$ cat src/rtl/seg_pkg.sv
// Shared constants for the multiplexed seven-segment scan driver:
// segment bit order, the blank pattern and the hex glyph table (all active-low).
package seg_pkg;

    localparam int SEG_A  = 0;
    localparam int SEG_B  = 1;
    localparam int SEG_C  = 2;
    localparam int SEG_D  = 3;
    localparam int SEG_E  = 4;
    localparam int SEG_F  = 5;
    localparam int SEG_G  = 6;
    localparam int SEG_DP = 7;

    localparam logic [7:0] SEG_OFF = 8'hFF;

    // Index 0 is the rightmost element: HEX_SEG[n] is the glyph for nibble n.
    localparam logic [15:0][7:0] HEX_SEG = {
        8'h8E, 8'h86, 8'hA1, 8'hC6, 8'h83, 8'h88, 8'h90, 8'h80,
        8'hF8, 8'h82, 8'h92, 8'h99, 8'hB0, 8'hA4, 8'hF9, 8'hC0
    };

endpackage

$ cat src/rtl/seg_scan_driver_if.sv
// Display-side bus of the scan driver: shadow inputs, brightness and the
// multiplexed digit/segment outputs.
interface seg_scan_driver_if #(
    parameter int NUM_DIGITS = 8
);
    logic                       mode;
    logic                       load;
    logic [NUM_DIGITS-1:0][3:0] hex_in;
    logic [NUM_DIGITS-1:0][7:0] raw_in;
    logic [NUM_DIGITS-1:0]      dp_in;
    logic [NUM_DIGITS-1:0]      blank_in;
    logic [NUM_DIGITS-1:0]      blink_in;
    logic [2:0]                 bright;
    logic [NUM_DIGITS-1:0]      seg_en;
    logic [7:0]                 seg_out;
    logic                       frame_done;

    modport master (
        output mode, load, hex_in, raw_in, dp_in, blank_in, blink_in, bright,
        input  seg_en, seg_out, frame_done
    );

    modport slave (
        input  mode, load, hex_in, raw_in, dp_in, blank_in, blink_in, bright,
        output seg_en, seg_out, frame_done
    );
endinterface

$ cat src/rtl/seg_hex_decode.sv
// Nibble to active-low seven-segment glyph; an active-high dp lights the point.
module seg_hex_decode
    import seg_pkg::*;
(
    input  logic [3:0] nibble,
    input  logic       dp,
    output logic [7:0] seg
);
    always_comb begin
        seg = HEX_SEG[nibble];
        if (dp) seg[SEG_DP] = 1'b0;
    end
endmodule

$ cat src/rtl/seg_scan_driver.sv
// Time-multiplexed seven-segment driver: slot/digit scan, frame-synchronous
// shadow-to-active update, dead-time, PWM brightness and blinking.
module seg_scan_driver
    import seg_pkg::*;
#(
    parameter int NUM_DIGITS   = 8,
    parameter int SCAN_DIV     = 100000,
    parameter int BLANK_CYC    = 16,
    parameter int BLINK_FRAMES = 64
) (
    input logic             clk,
    input logic             rst,
    seg_scan_driver_if.slave bus
);
    localparam int SLOT_W = $clog2(SCAN_DIV);
    localparam int IDX_W  = (NUM_DIGITS > 1) ? $clog2(NUM_DIGITS) : 1;
    localparam int BLK_W  = $clog2(2 * BLINK_FRAMES);
    localparam int DUTY_W = SLOT_W + 4;

    localparam logic [SLOT_W-1:0] SLOT_LAST = SLOT_W'(SCAN_DIV - 1);
    localparam logic [SLOT_W-1:0] BLANK_END = SLOT_W'(BLANK_CYC);
    localparam logic [IDX_W-1:0]  IDX_LAST  = IDX_W'(NUM_DIGITS - 1);
    localparam logic [BLK_W-1:0]  BLK_LAST  = BLK_W'(2 * BLINK_FRAMES - 1);
    localparam logic [BLK_W-1:0]  BLK_HALF  = BLK_W'(BLINK_FRAMES);
    localparam logic [DUTY_W-1:0] LIT_SPAN  = DUTY_W'(SCAN_DIV - BLANK_CYC);

    logic [SLOT_W-1:0] slot_cnt;
    logic [IDX_W-1:0]  idx;
    logic [BLK_W-1:0]  blk_cnt;
    logic              pending;

    logic                       mode_sh,  mode_act;
    logic [NUM_DIGITS-1:0][3:0] hex_sh,   hex_act;
    logic [NUM_DIGITS-1:0][7:0] raw_sh,   raw_act;
    logic [NUM_DIGITS-1:0]      dp_sh,    dp_act;
    logic [NUM_DIGITS-1:0]      blank_sh, blank_act;
    logic [NUM_DIGITS-1:0]      blink_sh, blink_act;

    logic [NUM_DIGITS-1:0] en_q;
    logic [7:0]            seg_q;
    logic                  done_q;

    logic              slot_wrap, boundary, blink_off, lit;
    logic [DUTY_W-1:0] phase8, duty_lim;
    logic [7:0]        hex_seg, cur_seg;

    assign slot_wrap = (slot_cnt == SLOT_LAST);
    assign boundary  = slot_wrap && (idx == IDX_LAST);
    assign blink_off = (blk_cnt >= BLK_HALF);

    // Duty compare done as p*8 < span*(bright+1) to avoid a divider;
    // DUTY_W leaves headroom for span*8 at any legal SCAN_DIV.
    assign phase8   = DUTY_W'(slot_cnt - BLANK_END) << 3;
    assign duty_lim = LIT_SPAN * DUTY_W'({1'b0, bus.bright} + 4'd1);

    seg_hex_decode u_dec (
        .nibble (hex_act[idx]),
        .dp     (dp_act[idx]),
        .seg    (hex_seg)
    );

    assign cur_seg = mode_act ? raw_act[idx] : hex_seg;

    assign lit = !blank_act[idx]
              && !(blink_act[idx] && blink_off)
              && (slot_cnt >= BLANK_END)
              && (phase8 < duty_lim);

    always_ff @(posedge clk) begin
        if (!rst) begin
            slot_cnt  <= '0;
            idx       <= '0;
            blk_cnt   <= '0;
            pending   <= 1'b0;
            mode_sh   <= 1'b0;
            hex_sh    <= '0;
            raw_sh    <= '0;
            dp_sh     <= '0;
            blank_sh  <= '0;
            blink_sh  <= '0;
            mode_act  <= 1'b0;
            hex_act   <= '0;
            raw_act   <= '0;
            dp_act    <= '0;
            blank_act <= '1;
            blink_act <= '0;
            en_q      <= '1;
            seg_q     <= SEG_OFF;
            done_q    <= 1'b0;
        end else begin
            slot_cnt <= slot_wrap ? '0 : slot_cnt + 1'b1;
            if (slot_wrap) idx <= (idx == IDX_LAST) ? '0 : idx + 1'b1;
            if (boundary)  blk_cnt <= (blk_cnt == BLK_LAST) ? '0 : blk_cnt + 1'b1;

            if (bus.load) begin
                mode_sh  <= bus.mode;
                hex_sh   <= bus.hex_in;
                raw_sh   <= bus.raw_in;
                dp_sh    <= bus.dp_in;
                blank_sh <= bus.blank_in;
                blink_sh <= bus.blink_in;
            end

            // A load landing on the boundary itself rolls over to the next frame.
            if (boundary && pending) begin
                mode_act  <= mode_sh;
                hex_act   <= hex_sh;
                raw_act   <= raw_sh;
                dp_act    <= dp_sh;
                blank_act <= blank_sh;
                blink_act <= blink_sh;
                pending   <= bus.load;
            end else if (bus.load) begin
                pending <= 1'b1;
            end

            en_q   <= lit ? ~(NUM_DIGITS'(1) << idx) : '1;
            seg_q  <= lit ? cur_seg : SEG_OFF;
            done_q <= boundary;
        end
    end

    assign bus.seg_en     = en_q;
    assign bus.seg_out    = seg_q;
    assign bus.frame_done = done_q;

endmodule

$ cat src/flat_wrapper.sv
// flat-port wrapper written by rule: the top's interface ports become plain ports
module seg_scan_driver_flat import seg_pkg::*;
#(
    parameter int NUM_DIGITS   = 8,
    parameter int SCAN_DIV     = 100000,
    parameter int BLANK_CYC    = 16,
    parameter int BLINK_FRAMES = 64
)
  (clk, rst, bus_mode, bus_load, bus_hex_in, bus_raw_in, bus_dp_in, bus_blank_in, bus_blink_in, bus_bright, bus_seg_en, bus_seg_out, bus_frame_done);
  seg_scan_driver_if #(.NUM_DIGITS(NUM_DIGITS)) bus_i ();
  input logic clk;
  input logic rst;
  input wire logic [$bits(bus_i.mode)-1:0] bus_mode;
  input wire logic [$bits(bus_i.load)-1:0] bus_load;
  input wire logic [$bits(bus_i.hex_in)-1:0] bus_hex_in;
  input wire logic [$bits(bus_i.raw_in)-1:0] bus_raw_in;
  input wire logic [$bits(bus_i.dp_in)-1:0] bus_dp_in;
  input wire logic [$bits(bus_i.blank_in)-1:0] bus_blank_in;
  input wire logic [$bits(bus_i.blink_in)-1:0] bus_blink_in;
  input wire logic [$bits(bus_i.bright)-1:0] bus_bright;
  output wire logic [$bits(bus_i.seg_en)-1:0] bus_seg_en;
  output wire logic [$bits(bus_i.seg_out)-1:0] bus_seg_out;
  output wire logic [$bits(bus_i.frame_done)-1:0] bus_frame_done;
  assign bus_i.mode = bus_mode;
  assign bus_i.load = bus_load;
  assign bus_i.hex_in = bus_hex_in;
  assign bus_i.raw_in = bus_raw_in;
  assign bus_i.dp_in = bus_dp_in;
  assign bus_i.blank_in = bus_blank_in;
  assign bus_i.blink_in = bus_blink_in;
  assign bus_i.bright = bus_bright;
  assign bus_seg_en = bus_i.seg_en;
  assign bus_seg_out = bus_i.seg_out;
  assign bus_frame_done = bus_i.frame_done;
  seg_scan_driver #(.NUM_DIGITS(NUM_DIGITS), .SCAN_DIV(SCAN_DIV), .BLANK_CYC(BLANK_CYC), .BLINK_FRAMES(BLINK_FRAMES)) u_core (.clk(clk), .rst(rst), .bus(bus_i));
endmodule
$ cat config.mk
export PLATFORM = asap7
export DESIGN_NAME = seg_scan_driver_flat
export DESIGN_NICKNAME = d
export VERILOG_FILES = /design/src/rtl/seg_pkg.sv /design/src/rtl/seg_scan_driver_if.sv /design/src/rtl/seg_hex_decode.sv /design/src/rtl/seg_scan_driver.sv /design/src/flat_wrapper.sv
export SDC_FILE = /design/constraint.sdc
export NUM_CORES = 1
export LEC_CHECK = 0
export CORE_MARGIN = 2
export CORE_UTILIZATION = 25
export CORNER = BC
export CTS_CLUSTER_SIZE = 8
export DETAILED_ROUTE_END_ITERATION = 10
export DONT_BUFFER_PORTS = 1
export SLEW_MARGIN = 20
export SYNTH_ARGS = -nofsm -noshare
export SYNTH_HDL_FRONTEND = slang
export SYNTH_SLANG_ARGS = --single-unit
$ cat constraint.sdc
# times in ps, capacitances in fF
create_clock -name clk -period 380 [get_ports clk]
set_clock_uncertainty 5 [all_clocks]
set_input_delay 57 -clock clk [delete_from_list [all_inputs] [get_ports clk]]
set_output_delay 57 -clock clk [all_outputs]
set_load 5 [all_outputs]
# Yosys cells after proc, flatten, opt, wreduce, memory -nomap -nowiden
# Memory sizes are Yosys's and may differ from the RTL's.
# Cells that the tools add are included.
[totals] regBits=287 rom_bits=128 output_inout_bits=17 mem_count=1
[memory_table] memory="(name not given)" words=16 word_bits=8 rd=1 rd_ports_with_merged_regs=0 write_ports=0 line="seg_hex_decode.sv:10" rtl="seg = HEX_SEG[nibble];"
[op_classes] n_addsub=5 n_mul=1 magnitude_cmp=5 n_eq_ne=3 n_shift=1 mux=17 bitwise_logic=2 n_reduce_logical=11
[op_table] cell="$bmux 8 s3" n=1
[op_table] cell="$mux 8" n=3
[op_table] cell="$lt 21x21->1" n=1
[op_table] cell="$mul 13x21->17 const A" n=1
[op_table] cell="$sub 17x5->18 const B" n=1
[op_table] cell="$add 17x1->17 const B" n=1
[op_table] cell="$eq 17x17->1 const B" n=1
[op_table] cell="$ge 17x5->1 const B" n=1
[op_table] cell="$bmux 4 s3" n=1
[op_table] cell="$bmux 1 s3" n=3
[op_table] cell="$not 8->8" n=1
[op_table] cell="$shl 1x3->8 const A" n=1
[op_table] cell="$add 7x1->7 const B" n=1
[op_table] cell="$eq 7x7->1 const B" n=1
[op_table] cell="$ge 7x7->1 const B" n=1
[op_table] cell="$mux 7" n=1
[op_table] cell="$logic_and 1x1->1" n=6
[op_table] cell="$mux 1" n=6
[op_table] cell="$lt 4x5->1 const B" n=1
[op_table] cell="$add 3x1->4 const B" n=1
[op_table] cell="$lt 3x4->1 const B" n=1
[op_table] cell="$mux 4" n=1
[op_table] cell="$add 3x1->3 const B" n=1
[op_table] cell="$eq 3x3->1 const B" n=1
[op_table] cell="other kinds (6)" n=7

# Logic depth before layout (Yosys ltp)
# Gate-level depths: netlist of the first run.
[logic_depth] ltp_word=8 depth_mapped=11

# Hierarchy
# Synthesis of the first run repeated with hierarchy kept, for this count alone.
[hier_totals] cells_unflattened=1522 area_unflattened_um2=197.340
[modules_own_cells] mod="seg_scan_driver" n_inst=1 cells_each=1489 area_each_um2=194.133 seq_area_each_um2=83.689
[modules_own_cells] mod="seg_hex_decode" n_inst=1 cells_each=33 area_each_um2=3.208 seq_area_each_um2=0.000

# Least setup slack after synthesis of the first run
# Ideal clock, no wire load.
[synth_path] kind="flip-flop to flip-flop" startpoint="register u_core.slot_cnt[4]" endpoint="register u_core.slot_cnt[16]" setup_time_ps=15.2 arrival_time_ps=279.0 setup_slack_ps=80.8 stages_incl_launch_ff=10 n_path_buf=1 synth_period_minus_slack_ps=299.2 path_cell_list="DFFHQNx1 BUFx6f OR5x1 OR3x2 OR4x1 OR3x1 OR3x1 OR3x1 NAND2x1 AND3x2"
[synth_via] elab_chain_cells=2
[synth_rtl] item="start, declared" line="seg_scan_driver.sv:27" rtl="logic [SLOT_W-1:0] slot_cnt;"
[synth_rtl] item="start signal, assigned" line="seg_scan_driver.sv:91" rtl="slot_cnt <= slot_wrap ? '0 : slot_cnt + 1'b1;"
[synth_rtl] item="branches (longest 2 deep; another with $add 17x1->17)"
# Parallel ways; which one is timed is not known.
# A chain may end at the register's enable or synchronous reset.

# Final worst setup path of the first run
[layout_path] startpoint="register u_core.slot_cnt[5]" endpoint="register u_core.raw_act[59] (netlist name)"
[layout_via] elab_chain_cells=3
[layout_rtl] item="$eq 17x17->1" line="seg_scan_driver.sv:47" rtl="assign slot_wrap = (slot_cnt == SLOT_LAST);"
[layout_rtl] item="$logic_and 1x1->1" line="seg_scan_driver.sv:48" rtl="assign boundary = slot_wrap && (idx == IDX_LAST);"
[layout_rtl] item="$logic_and 1x1->1" line="seg_scan_driver.sv:105" rtl="if (boundary && pending) begin"
[layout_rtl] item="end signal, assigned" line="seg_scan_driver.sv:108" rtl="raw_act <= raw_sh;"
[layout_rtl] item="end, declared" line="seg_scan_driver.sv:34" rtl="logic [NUM_DIGITS-1:0][7:0] raw_sh, raw_act;"
# Every way passes these cells.

==> results.md, run 1 <==
- The final-report hold violation count is 0.
- Wires add up to roughly 4.6 mm.
- The number of placed instances, taps included, is roughly 1600.
- The headroom to the max-slew limit is 0.0149.
- For this run, the register share of the synthesized area comes to 0.438.
- The flow ran to the end, and the final reports show no timing, DRC or antenna violations.
- For this run, the leading register cell type out of synthesis is DFFHQNx1_ASAP7_75t_R.
- The leakage power of the design is ~150 nW.
- The source of the worst register-to-register timing path is u_core.slot_cnt[5].
- Cell internal power was estimated by the tool at about 2.2 mW.
- The die covers between 1000 and 1500 µm².
- The routed length on M3 is roughly 2.1 mm.
- The worst setup path is captured at a flip-flop.
- In the final layout, the share of cells above drive strength 1 is 0.419.
- The number of global-route vias before repair was approximately 12000.
- The wire-length estimate of the detail-placed layout is between 3 and 4 mm.
- The congestion estimate from routability-driven global placement came to ~0.55.
- The deepest level of the CTS H-tree is 2.
- The first detailed-routing pass ran for 4 iterations.
- The initial core utilization is 0.254.
- The count of buffers added on input and output ports is 0.
- The worst hold path terminates at u_core.raw_sh[4].
- The floorplan step defined a core boundary enclosing 752 µm².
- The ratio of final minimum period to clock period is 0.881.
- Row generation in the floorplan step produced between 100 and 150 rows.
- The share of total power consumed by net switching is 0.212.
- The number of inserted diodes is 0.
- The number of nets with antenna violations after routing is 0.
- Clock-pin slew was measured on the worst setup and hold paths at a little over 8 ps.
- In this run the power spent charging and discharging nets is 606 µW.
- The count of final max-slew check failures is 0.
- The final core utilization is 0.296.
- The count of unique library cells instantiated by Yosys is 39.
- Of the total power, the clock network draws 0.511.
- After clock tree synthesis, the setup repair step added 0 buffers.
- At the pin with the least slew margin, the transition time is ~320 ps.
- The cell area after placement is between 150 and 200 µm².
- At the end of the flow, the number of nets in the layout was about 1800.
- For this run, the total global-route usage over all layers was measured as 0.0535.
- The CTS root buffer is BUFx8_ASAP7_75t_R.
- Relative to the synthesized area, the layout overhead comes to 16.4%.
- The share of total power dissipated in combinational logic is 0.064.
- For this run, the number of Yosys warnings is 1.
- For this design, the sink count on the clock tree is around 290.
- Setup slack on the worst reg-to-reg path comes out at approximately 45 ps.
- In this run the count of I/O pins placed on the die edge is approximately 140.
- The count of final setup violators is 0.
- The async set-reset flop share out of synthesis is 0.
- The wire length per cell after detailed routing is approximately 2.4 µm.
- The sum of M4 wire segment lengths after detailed routing is roughly 360 µm.
- The part of the power in registers is 0.425.
- In the routed design, unresolved DRC markers number 0.
- The critical register-to-register path endpoint is u_core.raw_act[59].
- The first global-routing pass estimated 6.84 mm of wire.
- The hold-critical path depth is 2.
- The tightest min-delay check is of the in -> reg type.
- The worst setup path is of the reg -> reg kind.
- The floorplan step set the die width to 31.7 µm.
- The count of mapped cells out of synthesis is approximately 1500.
- The post-route M2 wirelength is ~1.9 mm.
- The post-route standard cell area excluding fillers is 223 µm².
- The critical path data required time is 430 ps.
- The overall overflow remaining after global route is 0.
- For this run, the top clock speed supported by timing is between 2000 and 3000 MHz.
- The worst setup path is launched from a flip-flop.
- The worst endpoint data arrival time is approximately 380 ps.
- The routed layout has 13400 vias.
- For this design the ratio of total power to cell area is between 10000 and 15000 nW/µm².
- In this run, CTS created clock tree buffers numbering a little over 40.
- After the flow finishes, the layout carries non-filler instances totaling approximately 1900.
- TritonCTS built the clock tree.
- The maximum clock path buffer count is 3.
- In this run the vertical extent of the chip is roughly 32 µm.
- The violation count after the first detailed-route iteration is 350.
- Across the run, the number of max-cap violations was 0.
- The vias per cell is just over 7.
- The final critical-path required period is approximately 330 ps.
- The logic depth of the worst register-to-register path is 8.
- When the netlist entered floorplanning its net count stood at 1587.
- The pin count of the biggest net entering global routing is 254.
- The total negative slack is 0 ps.
- The worst hold-check slack is 4.16 ps.
- VDD sags by at most around 3200 µV.
- Along the worst path, the maximum fanout reaches 30.
- A synthesized cell averages approximately 0.13 µm².
- At the later pin of the worst-skew pair, clock insertion delay measures between 70 and 80 ps.
- The startpoint identified for the worst hold timing path is bus_raw_in[4].
- Setup repair after global routing left no endpoint under its margin.
- The cell area after synthesis is between 150 and 200 µm².
- Synthesis inferred between 200 and 300 register bits.
worst max path at each step:
stage | from | end | slack (ps) | depth (start not counted)
final | u_core.slot_cnt[5] | u_core.raw_act[59] | 45 | 8
after floorplan | u_core.slot_cnt[4] | u_core.slot_cnt[16] | 81 | 9
after detailed placement | u_core.slot_cnt[5] | u_core.raw_act[6] | 54 | 8
after global routing | u_core.slot_cnt[5] | u_core.raw_act[61] | 40 | 8
after global placement | u_core.slot_cnt[5] | u_core.raw_act[14] | 58 | 8
after CTS | u_core.slot_cnt[5] | u_core.raw_act[6] | 53 | 8
power groups by stage:
stage / Combinational [mW] / Clock (mW) / Sequential (mW)
2_1_floorplan: 0.124 / 0 / 1.23
5_1_grt: 0.194 / 1.52 / 1.21
3_3_place_gp: 0.114 / 0 / 1.24
3_5_place_dp: 0.115 / 0 / 1.24
6_report: 0.184 / 1.46 / 1.21
4_1_cts: 0.174 / 1.47 / 1.21
synth_stat cells (2+ instances only):
cell,instances,area (µm²)
AOI211x1_ASAP7_75t_R,4,0.700
OR3x1_ASAP7_75t_R,34,2.97
XOR2x2_ASAP7_75t_R,2,0.321
NAND2x1_ASAP7_75t_R,309,27.0
OA21x2_ASAP7_75t_R,16,1.63
NOR2x1_ASAP7_75t_R,11,0.962
OR5x1_ASAP7_75t_R,4,0.467
INVx1_ASAP7_75t_R,154,6.74
NOR3x1_ASAP7_75t_R,2,0.321
AO21x1_ASAP7_75t_R,48,4.20
AO221x1_ASAP7_75t_R,6,0.875
AND2x2_ASAP7_75t_R,33,2.89
DFFHQNx1_ASAP7_75t_R,287,83.7
BUFx4f_ASAP7_75t_R,2,0.233
XNOR2x2_ASAP7_75t_R,16,2.57
AO32x1_ASAP7_75t_R,2,0.233
OA22x2_ASAP7_75t_R,7,1.02
MAJx2_ASAP7_75t_R,2,0.262
OR2x2_ASAP7_75t_R,18,1.57
BUFx3_ASAP7_75t_R,2,0.175
OA211x2_ASAP7_75t_R,279,32.5
AOI21x1_ASAP7_75t_R,6,0.700
OAI21x1_ASAP7_75t_R,10,1.17
AND4x1_ASAP7_75t_R,6,0.612
OAI22x1_ASAP7_75t_R,2,0.292
AND3x1_ASAP7_75t_R,45,3.94
OR4x1_ASAP7_75t_R,20,2.04
OA222x2_ASAP7_75t_R,5,0.875
BUFx2_ASAP7_75t_R,118,8.60
worst max-delay path, stage by stage (launching register included):
cell	delay [ps]
DFFHQNx1_ASAP7_75t_R	58
INVx1_ASAP7_75t_R	28
OR4x1_ASAP7_75t_R	30
OR4x1_ASAP7_75t_R	31
OR4x1_ASAP7_75t_R	42
OR2x4_ASAP7_75t_R	43
BUFx6f_ASAP7_75t_R	30
NAND2x1_ASAP7_75t_R	13
OA211x2_ASAP7_75t_R	21
routing by layer:
layer	global-route usage	vias up	part of all wire
M4	0.0174	149	0.078
M5	0.0164	0	0.039
M1	-	5328	-
M6	0	0	0
M7	0	-	0
M3	0.103	625	0.46
M2	0.125	7298	0.42
metrics by stage:
stage / setup slack, ps / power (mW)
2_1_floorplan: 80.8 / 1.36
3_5_place_dp: 54.4 / 1.35
5_1_grt: 40.1 / 2.92
4_1_cts: 53.3 / 2.86
6_report: 45.3 / 2.86
3_3_place_gp: 58.4 / 1.35
state kept, by name, summed over array words and instances (netlist names), 17 cells and up:
name and flops:
u_core.raw_act 64, u_core.raw_sh 64, u_core.hex_act 32, u_core.hex_sh 32
u_core.slot_cnt 17
placed cells by master (no fill, tap or decap), types with 5 or more instances in the layout:
| cell type | instances |
|---|---|
| NOR2x1_ASAP7_75t_R | 10 |
| OR3x1_ASAP7_75t_R | 34 |
| OR4x1_ASAP7_75t_R | 20 |
| INVx1_ASAP7_75t_R | 153 |
| BUFx3_ASAP7_75t_R | 20 |
| BUFx16f_ASAP7_75t_R | 38 |
| AND3x1_ASAP7_75t_R | 45 |
| AO21x1_ASAP7_75t_R | 48 |
| BUFx2_ASAP7_75t_R | 228 |
| XNOR2x2_ASAP7_75t_R | 16 |
| OA222x2_ASAP7_75t_R | 5 |
| OA21x2_ASAP7_75t_R | 16 |
| AND2x2_ASAP7_75t_R | 33 |
| OAI21x1_ASAP7_75t_R | 10 |
| OR2x2_ASAP7_75t_R | 17 |
| AOI21x1_ASAP7_75t_R | 6 |
| OA211x2_ASAP7_75t_R | 279 |
| AO221x1_ASAP7_75t_R | 6 |
| DFFHQNx1_ASAP7_75t_R | 286 |
| NAND2x1_ASAP7_75t_R | 309 |
| BUFx6f_ASAP7_75t_R | 8 |
| AND4x1_ASAP7_75t_R | 6 |
| OA22x2_ASAP7_75t_R | 7 |
| BUFx8_ASAP7_75t_R | 5 |
cells by family after synthesis:
logic type      Yosys count  synth area share
buf+inv                 277            0.0831
flops                   287             0.438
fa+ha+maj                 2           0.00137
simple gates            485             0.226
xor+xnor                 18            0.0151
compound gates          391             0.237
cell type report:
| type | instances | area [µm²] |
|---|---|---|
| fill | 3325 | 530 |
| multi-input combinational | 896 | 91.7 |
| sequential | 287 | 83.7 |
| timing repair buffer | 255 | 19.7 |
| clock buffer | 44 | 12.9 |
| tap | 253 | 7.38 |
| inverter | 154 | 6.77 |
| clock inverter | 1 | 0.379 |
what timing repair did:
action,in CTS,in global routing
hold buffers,222,4
hold endpoints to repair,121,4
resized for setup,0,0
(Power assumes the default switching activity.)
==> inputs of run 2 (changes only) <==
--- a/config.mk
+++ b/config.mk
@@ -6,7 +6,7 @@
 export NUM_CORES = 1
 export LEC_CHECK = 0
 export CORE_MARGIN = 2
-export CORE_UTILIZATION = 25
+export CORE_UTILIZATION = 45
 export CORNER = BC
 export CTS_CLUSTER_SIZE = 8
 export DETAILED_ROUTE_END_ITERATION = 10
==> run 2 against run 1 <==
Net effect:
- flip-flop and latch count is the same
- design area shrank 3.2%
- clock-buffer cell count grew 1
- fmax shrank 2.5%
- largest power group is now sequential cells
- worst setup slack lost 8.7 ps
- cell count shrank 4.4%
- the flow now finishes with violations (slew limit)
- sequential share of layout area grew 1.2 points
- wire length shrank 9.8%
- critical path depth shrank 2
- hold slack gained 5.7 ps
- die area shrank 40%
- sequential power is essentially flat
==> results.md, run 2 (same netlist as run 1, synthesis figures left out) <==
- The total negative slack is 0 ps (unchanged).
- The headroom to the max-slew limit is -0.00563 (was 0.0149).
- The clock power share is 0.395 (was 0.511).
- The power density normalized to cell area is 10700 nW/µm² (was 12800 nW/µm²).
- The timing-limited maximum frequency came to 2910 MHz (was 2990 MHz).
- The routed wire length was 4.14 mm (was 4.59 mm).
- The number of nets with antenna violations after routing came to 0 (unchanged).
- The worst-margin pin slew came to 322 ps (was 315 ps).
- The count of final setup violators came to 0 (unchanged).
- The TritonCTS clock tree is built (unchanged).
- The number of top-level pins is 144 (unchanged).
- The M2 demand-to-capacity share in global routing is 0.182 (was 0.125).
- The count of non-filler cells in the finished layout is 1806 (was 1890).
- The class of the most critical hold timing path is in -> reg (unchanged).
- The clock latency of the later-clocked register in the worst-skew pair is 75 ps (was 70 ps).
- The initial core utilization is 0.460 (was 0.254).
- The count of final max-slew check failures is 10 (was 0).
- The number of placement rows came to 75 (was 101).
- The share of total power consumed by net switching is 0.215 (was 0.212).
- The clock-pin slew on the worst setup and hold paths was 11 ps (was 8 ps).
- The setup slack after placement is 41.3 ps (was 54.4 ps).
- The final estimated routing congestion in global placement is 0.582 (was 0.552).
- The number of detailed-route iterations in the first pass came to 4 (unchanged).
- The setup slack on the worst flop-to-flop path came to 37 ps (was 45 ps).
- The floorplan die width was 24.6 µm (was 31.7 µm).
- The count of buffers from port buffering is 0 (unchanged).
- The combinational fraction of design power came to 0.079 (was 0.064).
- The M3 track utilization from global routing is 0.155 (was 0.103).
- The ratio of final minimum period to clock period is 0.904 (was 0.881).
- The startpoint of the most critical hold path is bus_hex_in[12] (was bus_raw_in[4]).
- The pin count of the biggest net entering global routing is 249 (was 254).
- The switching component of the power is 493 µW (was 606 µW).
- The final-report hold violation count is 0 (unchanged).
- The violation count after the first detailed-route iteration is 395 (was 350).
- The final-stage net count is 1781 (was 1762).
- The critical path data required time was 439 ps (was 430 ps).
- The number of inserted diodes was 0 (unchanged).
- The internal cell power is 1.80 mW (was 2.25 mW).
- The share of layout cells above drive strength 1 was 0.426 (was 0.419).
- The number of placed instances, taps included is 1517 (was 1618).
- The largest fanout of any net on the critical path is 47 (was 30).
- The total of max-cap violations is 0 (unchanged).
- The final critical-path required period is 343 ps (was 335 ps).
- The post-route standard cell area excluding fillers is 215 µm² (was 223 µm²).
- The kind of launch point of the worst setup path is a flip-flop (unchanged).
- Setup repair after global routing missed its margin: false (unchanged).
- The number of clock buffers inserted by TritonCTS is 41 (unchanged).
- The most common cell after layout, fill and taps aside is NAND2x1_ASAP7_75t_R (unchanged).
- The remaining routing DRC violations is 0 (unchanged).
- The slack of the critical path is 36.5 ps (was 45.3 ps).
- The post-DP HPWL is 2.73 mm (was 3.20 mm).
- The overall die height is 24.6 µm (was 31.7 µm).
- The global-route wire length before repair came to 6.35 mm (was 6.84 mm).
- The wire length per cell after detailed routing is 2.29 µm (was 2.43 µm).
- The maximum resistive drop on vdd came to 3960 µV (was 3210 µV).
- The overall die area is 606 µm² (was 1000 µm²).
- The critical path start-end classification is reg -> reg (unchanged).
- The destination of the worst hold path is u_core.hex_sh[12] (was u_core.raw_sh[4]).
- The source of the worst register-to-register timing path is u_core.idx[1] (was u_core.slot_cnt[5]).
- The vias per cell is 7.40 (was 7.09).
- Outcome: finished, violations left (was complete, no violations).
- The critical register-to-register path endpoint is u_core.hex_act[6] (was u_core.raw_act[59]).
- The logic depth of the worst register-to-register path was 6 (was 8).
- The overall fraction of global-route tracks in use is 0.0793 (was 0.0535).
- The overall overflow remaining after global route is 0 (unchanged).
- The layer carrying the most global-route usage is M2 (unchanged).
- The worst hold-check slack is 9.86 ps (was 4.16 ps).
- The deepest level of the CTS H-tree came to 2 (unchanged).
- The final reports fail on slew limit.
- The post-CTS setup buffer count was 0 (unchanged).
- The number of global-route vias before repair is 12313 (was 12380).
- The leakage power of the design is 144 nW (was 148 nW).
- The worst endpoint data arrival time is 402 ps (was 385 ps).
- The synthesis-to-finish area growth is 12.7% (was 16.4%).
- The startpoint of the worst setup timing path is u_core.idx[1] (was u_core.slot_cnt[5]).
- The maximum clock path buffer count came to 3 (unchanged).
- The cell area after placement came to 190 µm² (was 192 µm²).
- The count of cells resized by post-cts repair came to 0 (unchanged).
- The CTS root buffer is BUFx4_ASAP7_75t_R (was BUFx8_ASAP7_75t_R).
- The core outline area was 416 µm² (was 752 µm²).
- The hold-critical path depth is 3 (was 2).
- The total number of clock tree sinks came to 287 (unchanged).
- The kind of end point of the critical path is a flip-flop (unchanged).
- The total vias in the final route is 13363 (was 13400).
- Most frequent cells in the layout: NAND2x1_ASAP7_75t_R (309), DFFHQNx1_ASAP7_75t_R (286), OA211x2_ASAP7_75t_R (279), BUFx2_ASAP7_75t_R (246), INVx1_ASAP7_75t_R (153) (was NAND2x1_ASAP7_75t_R (309), DFFHQNx1_ASAP7_75t_R (286), OA211x2_ASAP7_75t_R (279), BUFx2_ASAP7_75t_R (228), INVx1_ASAP7_75t_R (153)).
- The M4 track demand over resource in global routing is 0.0244 (was 0.0174).
- Top flop regs: u_core.raw_act (64), u_core.raw_sh (64) (unchanged).
- The part of the power in registers was 0.525 (was 0.425).
## run 2: layer usage
metal / part of all wire / wire length [µm] / vias up
M6: 0 / 0 / 0
M3: 0.47 / 1940 / 594
M2: 0.42 / 1720 / 7256
M1: - / - / 5366
M4: 0.073 / 302 / 147
M7: 0 / 0 / -
M5: 0.041 / 169 / 0
## run 2: metrics by stage
| stage | util | total power [mW] |
|---|---|---|
| final | 0.518 | 2.30 |
| after global routing | 0.518 | 2.35 |
| after CTS | 0.518 | 2.31 |
| after detailed placement | 0.457 | 1.35 |
| after global placement | 0.457 | 1.35 |
| after floorplan | - | 1.36 |
## run 2: worst max path at each step
stage                           to  slack (ps)  cells after the start
6_report         u_core.hex_act[6]          37                      6
5_1_grt          u_core.hex_act[5]          27                      8
4_1_cts          u_core.hex_act[6]          41                      8
3_5_place_dp     u_core.hex_act[9]          41                      8
3_3_place_gp     u_core.hex_act[6]          45                      8
2_1_floorplan  u_core.slot_cnt[16]          81                      9
## run 2: power groups by stage
stage	sequential [mW]	combinational [mW]	clock, mW
after floorplan	1.23	0.124	0
after global routing	1.21	0.189	0.956
final	1.21	0.182	0.908
after detailed placement	1.24	0.114	0
after global placement	1.24	0.114	0
after CTS	1.21	0.178	0.920
## run 2: repair_timing
item | 4_1_cts | 5_1_grt
hold buffers | 244 | 0
hold endpoints to repair | 127 | 0
setup endpoints to repair | 0 | 0
## run 2: area by class of cell
class / count / area, µm²
inverters: 154 / 6.77
fillers: 2183 / 200
well taps: 150 / 4.37
repair buffers: 274 / 21.3
multi-input cells: 896 / 91.7
clock buffers: 45 / 7.57
flip-flops and latches: 287 / 83.7
## run 2: worst max-delay path, stage by stage (launching register included)
cell	delay (ps)
DFFHQNx2_ASAP7_75t_R	69
BUFx6f_ASAP7_75t_R	31
OR4x1_ASAP7_75t_R	54
OR2x4_ASAP7_75t_R	52
BUFx3_ASAP7_75t_R	43
NAND2x1_ASAP7_75t_R	12
OA211x2_ASAP7_75t_R	20
